`src/rtl/armleocpu_ptw_arbiter_pkg.sv`:
```
// Shared definitions for the page table walker arbiter.
//   - ptw_arb_state_t : 2-bit FSM state encoding (IDLE, ISSUE, WAIT, RESP)
//   - REQ_INST/REQ_DATA: requester indices (0 = fetch MMU, 1 = load/store MMU)
package armleocpu_ptw_arbiter_pkg;

    typedef enum logic [1:0] {
        ST_IDLE  = 2'd0,
        ST_ISSUE = 2'd1,
        ST_WAIT  = 2'd2,
        ST_RESP  = 2'd3
    } ptw_arb_state_t;

    localparam logic REQ_INST = 1'b0;
    localparam logic REQ_DATA = 1'b1;

endpackage

```
`src/rtl/armleocpu_rr_arbiter2.sv`:
```
// Combinational two-input picker.
//   valid[1:0]  : pending requests (bit 0 = instruction, bit 1 = data)
//   last_grant  : index granted most recently (round-robin history)
//   grant       : winning index, meaningful only when any_grant is high
//   any_grant   : at least one request pending
// FIXED_PRIORITY=0 alternates on a tie; FIXED_PRIORITY=1 lets data win every tie.
module armleocpu_rr_arbiter2
    import armleocpu_ptw_arbiter_pkg::*;
#(
    parameter int FIXED_PRIORITY = 0
) (
    input  logic [1:0] valid,
    input  logic       last_grant,
    output logic       grant,
    output logic       any_grant
);

    always_comb begin
        any_grant = |valid;
        grant     = REQ_INST;
        if (valid == 2'b11) begin
            // Tie: fixed mode favours data, round-robin favours whoever did not go last.
            grant = (FIXED_PRIORITY != 0) ? REQ_DATA : ~last_grant;
        end else if (valid[REQ_DATA]) begin
            grant = REQ_DATA;
        end
    end

endmodule

```
`src/rtl/armleocpu_ptw_arbiter.sv`:
```
// Shares one SV32 page table walker between the instruction and data MMUs.
// One walk is in flight at a time; the walker result is registered and a
// one-cycle done strobe goes to the requester that owns the walk.
//   clk, rst_n                 : clock, asynchronous active-low reset
//   req0_* / req1_*            : level requests + 20-bit VPN from inst / data MMU
//   rsp0_done / rsp1_done      : one-cycle result strobe per requester
//   rsp_*                      : registered walk result shared by both requesters
//   ptw_resolve_request/
//   ptw_virtual_address        : registered request to the walker
//   ptw_resolve_*              : walker result, done is combinational from walker
//   busy                       : high whenever the FSM is not in IDLE
module armleocpu_ptw_arbiter
    import armleocpu_ptw_arbiter_pkg::*;
#(
    parameter int FIXED_PRIORITY = 0
) (
    input  logic        clk,
    input  logic        rst_n,

    input  logic        req0_valid,
    input  logic [19:0] req0_vaddr,
    input  logic        req1_valid,
    input  logic [19:0] req1_vaddr,

    output logic        rsp0_done,
    output logic        rsp1_done,
    output logic        rsp_pagefault,
    output logic        rsp_accessfault,
    output logic [7:0]  rsp_metadata,
    output logic [21:0] rsp_physical_address,

    output logic        ptw_resolve_request,
    output logic [19:0] ptw_virtual_address,
    input  logic        ptw_resolve_done,
    input  logic        ptw_resolve_pagefault,
    input  logic        ptw_resolve_accessfault,
    input  logic [7:0]  ptw_resolve_metadata,
    input  logic [21:0] ptw_resolve_physical_address,

    output logic        busy
);

    ptw_arb_state_t state, state_n;

    logic       owner;
    logic       last_grant;
    logic       grant;
    logic       any_grant;
    logic       grant_en;
    logic       capture_en;
    logic [1:0] req_valid;

    assign req_valid = {req1_valid, req0_valid};

    armleocpu_rr_arbiter2 #(
        .FIXED_PRIORITY(FIXED_PRIORITY)
    ) u_arb (
        .valid      (req_valid),
        .last_grant (last_grant),
        .grant      (grant),
        .any_grant  (any_grant)
    );

    always_comb begin
        state_n    = state;
        grant_en   = 1'b0;
        capture_en = 1'b0;
        case (state)
            ST_IDLE: begin
                if (any_grant) begin
                    grant_en = 1'b1;
                    state_n  = ST_ISSUE;
                end
            end
            // Walker is idle here and samples the request; one cycle only.
            ST_ISSUE: state_n = ST_WAIT;
            // A done seen in any other state is ignored: only WAIT listens.
            ST_WAIT: begin
                if (ptw_resolve_done) begin
                    capture_en = 1'b1;
                    state_n    = ST_RESP;
                end
            end
            ST_RESP: state_n = ST_IDLE;
            default: state_n = ST_IDLE;
        endcase
    end

    always_ff @(posedge clk or negedge rst_n) begin
        if (!rst_n) state <= ST_IDLE;
        else        state <= state_n;
    end

    always_ff @(posedge clk or negedge rst_n) begin
        if (!rst_n) begin
            owner                <= REQ_INST;
            // Data marked as last so the first tie after reset goes to fetch.
            last_grant           <= REQ_DATA;
            ptw_resolve_request  <= 1'b0;
            ptw_virtual_address  <= 20'd0;
            rsp_pagefault        <= 1'b0;
            rsp_accessfault      <= 1'b0;
            rsp_metadata         <= 8'd0;
            rsp_physical_address <= 22'd0;
        end else begin
            // High exactly for the ISSUE cycle.
            ptw_resolve_request <= grant_en;
            if (grant_en) begin
                owner               <= grant;
                last_grant          <= grant;
                ptw_virtual_address <= grant ? req1_vaddr : req0_vaddr;
            end
            if (capture_en) begin
                rsp_pagefault        <= ptw_resolve_pagefault;
                rsp_accessfault      <= ptw_resolve_accessfault;
                rsp_metadata         <= ptw_resolve_metadata;
                rsp_physical_address <= ptw_resolve_physical_address;
            end
        end
    end

    // An owner that withdrew during the walk gets no strobe; result is dropped.
    assign rsp0_done = (state == ST_RESP) && (owner == REQ_INST) && req0_valid;
    assign rsp1_done = (state == ST_RESP) && (owner == REQ_DATA) && req1_valid;
    assign busy      = (state != ST_IDLE);

`ifdef DEBUG_PTW_ARB
    always_ff @(posedge clk) begin
        if (rst_n) begin
            assert (!(ptw_resolve_done && state != ST_WAIT))
                else $error("ptw_resolve_done outside WAIT");
        end
    end
`endif

endmodule

```
`config.mk`:
```
export PLATFORM = ihp-sg13g2
export DESIGN_NAME = armleocpu_ptw_arbiter
export DESIGN_NICKNAME = d
export VERILOG_FILES = /design/src/rtl/armleocpu_ptw_arbiter_pkg.sv /design/src/rtl/armleocpu_rr_arbiter2.sv /design/src/rtl/armleocpu_ptw_arbiter.sv
export SDC_FILE = /design/constraint.sdc
export NUM_CORES = 1
export LEC_CHECK = 0
export ABC_AREA = 1
export BUFFER_PORTS_ARGS = -buffer_cell sg13g2_buf_4
export CELL_PAD_IN_SITES_DETAIL_PLACEMENT = 1
export CELL_PAD_IN_SITES_GLOBAL_PLACEMENT = 1
export CORE_ASPECT_RATIO = 0.7
export CORE_MARGIN = 17
export CORE_UTILIZATION = 39
export CTS_BUF_LIST = sg13g2_buf_16
export DETAILED_ROUTE_END_ITERATION = 8
export GPL_ROUTABILITY_DRIVEN = 0
export PLACE_DENSITY_LB_ADDON = 0.1
export SLEW_MARGIN = 20
export SYNTH_ARGS = -nofsm -noshare
export SYNTH_HDL_FRONTEND = slang
export SYNTH_HIERARCHICAL = 1
export SYNTH_SLANG_ARGS = --single-unit
```
`constraint.sdc`:
```
create_clock -name clk -period 2.14 [get_ports clk]
set_input_delay 0.214 -clock clk [delete_from_list [all_inputs] [get_ports clk]]
set_output_delay 0.214 -clock clk [all_outputs]
set_load 0.02 [all_outputs]
```
# Word-level counts from Yosys, hierarchy flattened
# Index checks and enable logic that the tools add are counted.
[word_totals]
reg_bits = 57
inputBits = 77
output_inout_bits = 56
word_cells = 35
[op_classes]
eq_ne = 6
n_mux = 10
n_bitwise = 2
n_reduce_logical = 8
[ops]
columns = ["cell", "count"]
rows = [
  ["$mux W20", 1],
  ["$pmux W2 S4", 1],
  ["$eq A2 B2 Y1 const B", 3],
  ["$mux W1", 6],
  ["$logic_and A1 B1 Y1", 4],
  ["$mux W2", 2],
  ["$ne A2 B2 Y1 const B", 2],
  ["$eq A2 B1 Y1 const B", 1],
  ["$logic_not A2 Y1", 1],
  ["$not A1 Y1", 2],
  ["$reduce_and A2 Y1", 1],
  ["$reduce_bool A2 Y1", 1],
  ["$reduce_or A2 Y1", 1],
]

# Longest topological paths before layout
# Gate-level depths: netlist of the first run.
[logic_depth]
word_depth = 3
ltp_mapped = 8
ltp_nobuf = 7

# Cells and area by module
# Netlist of the first run, hierarchy kept.
[modules_own_cells]
columns = ["mod", "n_inst", "cells_per_inst", "area_per_inst_um2", "seq_area_each_um2"]
rows = [
  ["armleocpu_ptw_arbiter", 1, 316, 4875.3, 2792.4],
  ["armleocpu_rr_arbiter2", 1, 3, 34.5, 0.0],
]

# Worst setup path before layout of the first run
# OpenSTA, ideal clock, no wires.
[synth_timing]
path_kind = "input port to flip-flop"
from = "input port req0_valid"
to = "register ptw_virtual_address[2]"
setup_time_ns = 0.117
arrival_time_ns = 0.700
required_ns = 2.023
setup_slack_ns = 1.323
stages = 6
n_path_buf = 1
path_cell_list = "nand2b_1 > inv_1 > nor3_2 > buf_8 > nand2_1 > nand2_1"
[synth_via]
elab_chain_len = 3
elab_cells_between_ends = 6
[synth_rtl]
columns = ["element", "line", "source"]
rows = [
  ["from (decl)", "armleocpu_ptw_arbiter.sv:20", "input logic req0_valid,"],
  ["$eq A2 B2 Y1 or $reduce_or A2 Y1 (tied branches)", "armleocpu_rr_arbiter2.sv:21, armleocpu_rr_arbiter2.sv:19", ""],
  ["$mux W1 (on tied branches)", "armleocpu_rr_arbiter2.sv:21, armleocpu_ptw_arbiter.sv:70", ""],
  ["$mux W20 or $mux W1 (tied branches)", "armleocpu_ptw_arbiter.sv:111, armleocpu_ptw_arbiter.sv:68", ""],
  ["to (signal assigned)", "armleocpu_ptw_arbiter.sv:111", "ptw_virtual_address <= grant ? req1_vaddr : req0_vaddr;"],
  ["to (decl)", "armleocpu_ptw_arbiter.sv:33", "output logic [19:0] ptw_virtual_address,"],
]
# Several ways; a longest one is shown, not always the timed one.
# A chain may end at the register's enable or synchronous reset.

# Final worst setup path of the first run
[layout_timing]
from = "register state[1]"
to = "register rsp_physical_address[18]"
[layout_via]
elab_chain_len = 2
[layout_rtl]
columns = ["element", "line", "source"]
rows = [
  ["from (decl)", "armleocpu_ptw_arbiter.sv:43", "ptw_arb_state_t state, state_n;"],
  ["from (signal assigned)", "armleocpu_ptw_arbiter.sv:91", "else state <= state_n;"],
  ["$eq A2 B2 Y1", "armleocpu_ptw_arbiter.sv:68", "case (state)"],
  ["$mux W1", "armleocpu_ptw_arbiter.sv:68", ""],
  ["to (signal assigned)", "armleocpu_ptw_arbiter.sv:117", "rsp_physical_address <= ptw_resolve_physical_address;"],
  ["to (decl)", "armleocpu_ptw_arbiter.sv:30", "output logic [21:0] rsp_physical_address,"],
]
# Every way passes these cells.

==> metrics.csv, run 1 <==
metric,value,unit
muxShareOfSynthArea,0,%
die_x,168.1,um
grt_use_total,8.365,%
dieArea,0.02150,sq mm
grt_util_metal3,12.86,%
drv_fanout,1,
yosysUniqueCellTypes,17,
slowest_stage,dfrbpq_1,
postRouteAntennaNets,0,
cp_num_cells,7,
violations,fanout limit,
arrival,1310,ps
setup_viol,0,
design.core.area,0.01211,sq mm
crit_top_cell,buf_1,
peakVddDrop,0.01334,V
io_buffer_count,132,
cts_buffers,17,
htreeDepth,4,
die_h,127.9,um
nets,560,
antenna_found_initial,0,
final_common_cell,nand2_1,
post-route-drc-count,0,
use_metal4,0,%
totalWireLength,12820,um
synth_compound_area_share,0.2956,%
path_clk_slew,20,ps
diodes,0,
dr.pass1.iters,4,
cts_root_buf,buf_16,
top_usage_layer,Metal2,
hold_class,in -> reg,
wl_per_cell,26.28,um
cp-start-kind,register,
drive_gt1_share,31.97,%
use_metal2,21.85,%
ys_seq_elements,57,
hold_path_depth,3,
crit_fanout,8,
grt_max_degree,17,
grt_pass1_vias,2813,
rr_worst_depth,7,
max_stage_delay,240,ps
leakagePower,299.3,nW
endpoint_kind,register,
vias,2539,
slew_headroom,89.74,%
worst_pin_slew,257.2,ps
tritoncts,done,
post-route-period-util,57.24,%
pre_cts_ws,947.9,ps
area_delta_synth_final,54.80,%
synth-seq-area-share,56.87,%
hold_viol_final,0,
synthCells,319,
cp.required,2230,ps
synthSimpleGateAreaFrac,36.25,%
fin_setup_tns,0,ps
setup_ws,915.2,ps
crit_path_cell_trace,"inv_1, nor2_2, buf_1, buf_1, buf_1, nand3_1, nand2_1",
outcome,finished with violations,
rows,24,
drv_cap,0,
p_per_area,719.8,mW/mm^2
cts.path.max_buffers,2,
rsz0062_at_grt,no,
drt_iter0_drc,112,
finalClockSkew,4.033,ps
layout_common_cells,"nand2_1 (192), buf_4 (132), dfrbpq_1 (57)",
boundaryPins,133,
hpwl,10250,um
syn_nets,396,
viasPerCell,5.203,
avgSynthCellArea,15.39,sq um
synth_xor_xnor_area_share,0,%
path_class,reg -> reg,
start_util,40.56,%
min_period,1225,ps
crit_family,buffers and inverters,
synth.cell_area,0.004910,sq mm
synth_comb_area_leader,simple AND/OR/NAND/NOR gates,
r2r_slack,920,ps
maxSlewViolCount,0,
clkSinkCount,57,
cts_hold_buf,0,
grt_pass1_wl,19710,um
crit_buf_inv,4,
overflow,0,
clk_latency,210,ps
yosysWarningCount,4,
cts_resized,0,
clock.fmax,0.8164,GHz
cts_setup_buffers,0,
well_tap_count,0,
[worst min-delay path, cell delays in order]
cell	delay, ps
buf_4	60
nand3_1	40
nand2_1	40
[layout make-up]
cell class	instances	area [sq um]
multi-input cells	234	1794
repair buffers	164	2150
clock inverters	7	38.10
fillers	800	4505
flip-flops and latches	57	2792
inverters	9	54.43
clock buffers	17	771.1
[synth_stat cells (all sizes together)]
cell | number | share of area, %
a21oi | 1 | 0.30
and3 | 1 | 0.26
buf | 19 | 5.5
dfrbpq | 57 | 57
inv | 9 | 1.1
nand2 | 193 | 29
nand2b | 1 | 0.18
nand3 | 33 | 6.1
nor2 | 3 | 0.59
nor3 | 2 | 0.52
[per-stage QoR]
step                instances  power, mW  hold slack [ps]  area, sq um  utilization (%)
finish                    488      5.471            173.9         7601            62.78
global route              488      5.731            156.6         7601            62.78
CTS                       488      5.524            155.7         7601            62.78
detailed placement        464      3.928            286.4         6791            56.10
global placement          464      3.877            284.6         6791            56.10
floorplan                 319      3.135            271.4         4910                -
[flip-flops by register name, summed over array words and instances, names as in the netlist]
| signal | count |
|---|---|
| last_grant | 1 |
| owner | 1 |
| ptw_resolve_request | 1 |
| ptw_virtual_address | 20 |
| rsp_accessfault | 1 |
| rsp_metadata | 8 |
| rsp_pagefault | 1 |
| rsp_physical_address | 22 |
| state | 2 |
[power by group]
part | internal, mW | switching, mW
clock network | 1.15 | 0.410
registers | 2.13 | 0.201
logic | 0.731 | 0.842
[path summary, 6_finish.rpt]
kind,from,to
max in group asynchronous,rst_n,rsp_physical_address[16]
worst max-delay path,state[1],rsp_physical_address[18]
worst max register to register,state[1],rsp_physical_address[18]
worst min-delay path,ptw_resolve_physical_address[3],rsp_physical_address[3]
min in group asynchronous,rst_n,rsp_physical_address[4]
worst min register to register,rsp_physical_address[3],rsp_physical_address[3]
[cells by family after synthesis]
kind of cell	after synthesis
AOI/OAI and AO/OA	1
buffers and inverters	28
DFF	57
and+or+nand+nor	233
[metal layers]
layer / up-vias / wire [um]
Metal5: - / 0
Metal4: 0 / 69
Metal3: 20 / 5627
Metal2: 1153 / 7126
Metal1: 1366 / -
Note: power is estimated with default switching activity, not from simulation.
==> run 2: changes to the inputs <==
- CORE_UTILIZATION: 39 -> 36
- clock period: 2.14 -> 1.2 ns (I/O delays scaled with it)
==> run 2 against run 1 <==
Core utilization decreased by 4.7 points. The run still ends with fanout limit unresolved. Wire length down 0.51%. Critical path type unchanged. Largest power group unchanged. Die area increased by 6.3%. Flip-flop and latch count unchanged. Setup slack got worse by 700 ps. Highest routed layer unchanged. Maximum frequency up 24%.
==> metrics.csv, run 2 (synthesis gave the netlist of run 1 again) <==
metric,value,unit,change
drv_cap,0,,unchanged
vias,2481,,-2.3%
fillers,873,,+9.1%
tritoncts,done,,
maxSlewViolCount,0,,unchanged
cp-start-kind,register,,
cts_hold_buf,0,,unchanged
cts_setup_buffers,0,,unchanged
ff_latch_area,0.002792,sq mm,unchanged
drive_gt1_share,32.99,%,+1.0 points
r2r_slack,220,ps,-700 ps
dieArea,0.02286,sq mm,+6.3%
crit_path_cell_trace,"inv_1, a21oi_2, inv_1, buf_1, nand2_1, nand2_1, nand2_1, nand2_1",,
rows,25,,+4.2%
design.core.area,0.01315,sq mm,+8.7%
die_h,131.7,um,+3.0%
area_delta_synth_final,55.58,%,
p_per_area,1274,mW/mm^2,+77%
grt_max_degree,17,,unchanged
nets,563,,+0.54%
place_area,0.006829,sq mm,+0.56%
hpwl,10320,um,+0.65%
drv_fanout,1,,unchanged
rr_worst_depth,8,,+1
setup_viol,0,,unchanged
dr_wl_metal3,5907,um,+5.0%
fin_hold_ws,78.06,ps,-95.81 ps
overflow,0,,unchanged
drt_iter0_drc,76,,-32%
diodes,0,,unchanged
start_util,37.32,%,-3.2 points
grt_pass1_vias,2918,,+3.7%
leakagePower,365.8,nW,+22%
dr.pass1.iters,4,,unchanged
max_stage_delay,200,ps,-40 ps
boundaryPins,133,,unchanged
path_class,reg -> reg,,
arrival,1080,ps,-230 ps
setup_ws,215.1,ps,-700.1 ps
cp.required,1290,ps,-940 ps
largest_reg_flops,22,,unchanged
cts.path.max_buffers,2,,unchanged
clkSinkCount,57,,unchanged
crit_top_cell,nand2_1,,
postRouteAntennaNets,0,,unchanged
wl_metal4,8,um,-88%
hold_viol_final,0,,unchanged
post-route-drc-count,0,,unchanged
wl_metal2,6842,um,-4.0%
stdcell_area,0.007639,sq mm,+0.50%
post-route-period-util,82.08,%,+25 points
rsz0062_at_grt,no,,
clock.fmax,1.015,GHz,+24%
peakVddDrop,0.02896,V,+120%
pre_cts_ws,209.6,ps,-738.3 ps
cts_root_buf,buf_16,,
outcome,finished with violations,,
largest_register,rsp_physical_address,,
well_tap_count,0,,unchanged
die_x,173.6,um,+3.3%
slowest_stage,buf_1,,
clk_latency,210,ps,about the same
endpoint_kind,register,,
grt_use_total,7.867,%,-0.50 points
htreeDepth,4,,unchanged
top_regs,"rsp_physical_address x22, ptw_virtual_address x20, rsp_metadata x8",,
finish.utilization,58.07,%,-4.7 points
totalWireLength,12760,um,-0.51%
layout_common_cells,"nand2_1 (192), buf_4 (133), dfrbpq_1 (57)",,
final_common_cell,nand2_1,,
fin_setup_tns,0,ps,unchanged
hold_path_depth,3,,unchanged
cts_buffers,17,,unchanged
grt_pass1_wl,20120,um,+2.0%
io_buffer_count,132,,unchanged
worst_pin_slew,238.6,ps,-18.65 ps
viasPerCell,5.053,,-2.9%
crit_fanout,8,,unchanged
min_period,984.9,ps,-239.9 ps
cts_resized,0,,unchanged
hold_class,in -> reg,,
violations,fanout limit,,
antenna_found_initial,0,,unchanged
path_clk_slew,20,ps,about the same
finalClockSkew,9.504,ps,+5.471 ps
slew_headroom,90.49,%,+0.74 points
multiInputGateArea,0.001794,sq mm,unchanged
wl_per_cell,25.98,um,-1.1%
==> run 2: cell count changes in the layout (fill, tap and decap cells not counted) <==
cell   previous run  this run
buf_4           132       133
buf_1            31        28
buf_2             1         6
==> run 2: final timing paths <==
| kind | from | to |
|---|---|---|
| max | last_grant | ptw_virtual_address[7] |
| min | ptw_resolve_physical_address[19] | rsp_physical_address[19] |
| max reg2reg | last_grant | ptw_virtual_address[7] |
| min reg2reg | ptw_virtual_address[3] | ptw_virtual_address[3] |
| max in group asynchronous | rst_n | rsp_physical_address[18] |
| min in group asynchronous | rst_n | rsp_physical_address[11] |
==> run 2: final cells by class <==
| class | count | share of cell area, % |
|---|---|---|
| clock buffer | 17 | 10.10 |
| sequential | 57 | 36.56 |
| timing repair buffer | 167 | 28.65 |
| clock inverter | 7 | 0.4988 |
| inverter | 9 | 0.7126 |
| multi-input combinational | 234 | 23.49 |
==> run 2: metrics by stage <==
stage / power (mW) / std cells
after global routing: 10.25 / 491
after global placement: 6.942 / 467
final: 9.734 / 491
after floorplan: 5.590 / 319
after CTS: 9.864 / 491
after detailed placement: 7.013 / 467
==> run 2: critical path: cells and delay by family, from the launching register on <==
family | cells | cell delay, ps
buf+inv | 3 | 370
simple gates | 4 | 240
flops | 1 | 170
compound gates | 1 | 90
==> run 2: power breakdown <==
group          switching, mW  internal, mW
Sequential             0.336          3.80
Clock                  0.732          2.06
Combinational           1.48          1.32
Total                   2.55          7.18
==> run 2: layer usage <==
metal | global-route usage (%) | part of all wire [%]
Metal4 | 0 | 0.063
Metal5 | 0 | 0
Metal3 | 12.95 | 46
Metal2 | 19.32 | 54
==> run 3: changes to the inputs <==
- CORE_UTILIZATION: 36 -> 33
- clock period: 1.2 -> 0.9 ns (I/O delays scaled with it)
==> run 3 against run 2 <==
The run still ends with fanout limit unresolved. Maximum frequency increased by 16%. First-iteration DRC count increased by 3.9%. Flip-flop and latch count unchanged. Clock power increased by 34%. Setup slack got worse by 170 ps. Hold slack got worse by 27 ps. Global-route usage decreased by 0.62 points. Largest cell class unchanged. Largest power group unchanged. Highest routed layer unchanged.
==> metrics.csv, run 3 (synthesis gave the netlist of run 1 again) <==
metric,value,unit,change
path_clk_slew,20,ps,about the same
hold_viol_final,0,,unchanged
violations,fanout limit,,
boundaryPins,133,,unchanged
vias,2581,,+4.0%
largest_register,rsp_physical_address,,
crit_top_cell,nand2_1,,
crit_path_cell_trace,"inv_2, a21oi_2, buf_8, buf_8, nand2_1, nand2_1, nand2_2, nand2_1",,
peakVddDrop,0.05587,V,+93%
nets,580,,+3.0%
drt_iter0_drc,79,,+3.9%
outcome,finished with violations,,
die_x,179.8,um,+3.6%
dieArea,0.02446,sq mm,+7.0%
totalWireLength,12950,um,+1.5%
path_class,reg -> reg,,
min_period,851.6,ps,-133.3 ps
tritoncts,done,,
io_buffer_count,132,,unchanged
layout_common_cells,"nand2_1 (190), buf_4 (137), dfrbpq_1 (55)",,
slew_headroom,89.76,%,-0.73 points
drv_cap,0,,unchanged
grt_pass1_vias,2915,,-0.10%
area_delta_synth_final,60.98,%,
cts_root_buf,buf_16,,
arrival,940,ps,-140 ps
hold_class,in -> reg,,
antenna_found_initial,0,,unchanged
grt_max_degree,17,,unchanged
wl_per_cell,25.49,um,-1.9%
drive_gt1_share,36.22,%,+3.2 points
rows,26,,+4.0%
cts_buffers,17,,unchanged
fin_hold_ws,51.32,ps,-26.74 ps
r2r_slack,50,ps,-170 ps
dr.pass1.iters,4,,unchanged
power,13.22,mW,+36%
overflow,0,,unchanged
crit_fanout,8,,unchanged
post-route-drc-count,0,,unchanged
cts.path.max_buffers,2,,unchanged
start_util,34.35,%,-3.0 points
max_stage_delay,190,ps,about the same
slowest_stage,dfrbpq_1,,
fillers,957,,+9.6%
viasPerCell,5.081,,+0.55%
cp.required,990,ps,-300 ps
design.core.area,0.01429,sq mm,+8.7%
cts_hold_buf,0,,unchanged
pre_cts_ws,-2.121,ps,-211.7 ps
largest_reg_flops,22,,unchanged
top_regs,"rsp_physical_address x22, ptw_virtual_address x20, rsp_metadata x8",,
setup_ws,48.39,ps,-166.7 ps
cp-start-kind,register,,
worst_pin_slew,256.8,ps,+18.23 ps
clk_latency,210,ps,about the same
finalClockSkew,4.262,ps,-5.242 ps
die_h,136.1,um,+3.3%
htreeDepth,4,,unchanged
endpoint_kind,register,,
diodes,0,,unchanged
clkSinkCount,57,,unchanged
grt_use_total,7.247,%,-0.62 points
postRouteAntennaNets,0,,unchanged
drv_fanout,1,,unchanged
clock.fmax,1.174,GHz,+16%
crit_buf_inv,3,,unchanged
final_common_cell,nand2_1,,
maxSlewViolCount,0,,unchanged
leakagePower,425.8,nW,+16%
p_per_area,1673,mW/mm^2,+31%
grt_pass1_wl,19430,um,-3.4%
crit_family,buffers and inverters,,
hpwl,10430,um,+1.1%
well_tap_count,0,,unchanged
setup_viol,0,,unchanged
post-route-period-util,94.62,%,+13 points
## run 3: cell count changes in the layout (fill, tap and decap cells not counted), sizes merged
cell	delta
buf	+17
## run 3: final timing paths
check                                        start  depth (start not counted)                 endpoint
max                                     last_grant                          8   ptw_virtual_address[3]
min                        ptw_resolve_metadata[3]                          3          rsp_metadata[3]
max reg2reg                             last_grant                          8   ptw_virtual_address[3]
min reg2reg                ptw_virtual_address[12]                          2  ptw_virtual_address[12]
max in group asynchronous                    rst_n                          2          rsp_metadata[2]
min in group asynchronous                    rst_n                          1  rsp_physical_address[1]
## run 3: cell type report
type	instances	area, sq um	area share [%]
multi-input cells	234	1802	22.80
clock inverters	7	38.10	0.4821
clock buffers	17	771.1	9.757
inverters	9	63.50	0.8035
repair buffers	184	2433	30.79
flip-flops and latches	57	2796	35.38
## run 3: worst reg2reg max path: cells and delay by family, from the launching register on
| kind | cells | stage delay [ps] |
|---|---|---|
| AND/OR/NAND/NOR | 4 | 190 |
| AO/OA/AOI/OAI | 1 | 120 |
| buffers and inverters | 3 | 220 |
| flip-flops | 1 | 190 |
## run 3: power by group
part | switching (mW) | internal, mW | total, mW
registers | 0.463 | 5.08 | 5.54
clock network | 1.01 | 2.74 | 3.75
logic | 2.01 | 1.92 | 3.93
total | 3.48 | 9.75 | 13.2
## run 3: timing repair
item	in CTS	in global routing
gates resized for setup	7	12
setup buffers	0	10
pin swaps	0	1
endpoints found under the setup margin	7	32
## run 3: stage by stage
stage	utilization [%]	instances	area [sq um]	TNS [ps]
global placement	48.53	474	6936	0
finish	55.29	508	7904	0
floorplan	-	319	4910	0
global route	55.29	508	7904	-10.14
detailed placement	48.53	474	6936	-2.121
CTS	54.44	498	7782	0
## run 3: routing by layer
metal / up-vias / part of all wire (%) / GRT usage (%) / wire, um
Metal4: 0 / 0.47 / 0 / 61
Metal2: 1166 / 53 / 17.16 / 6873
Metal5: - / 0 / 0 / 0
Metal1: 1401 / - / - / -
Metal3: 14 / 46 / 12.36 / 6011
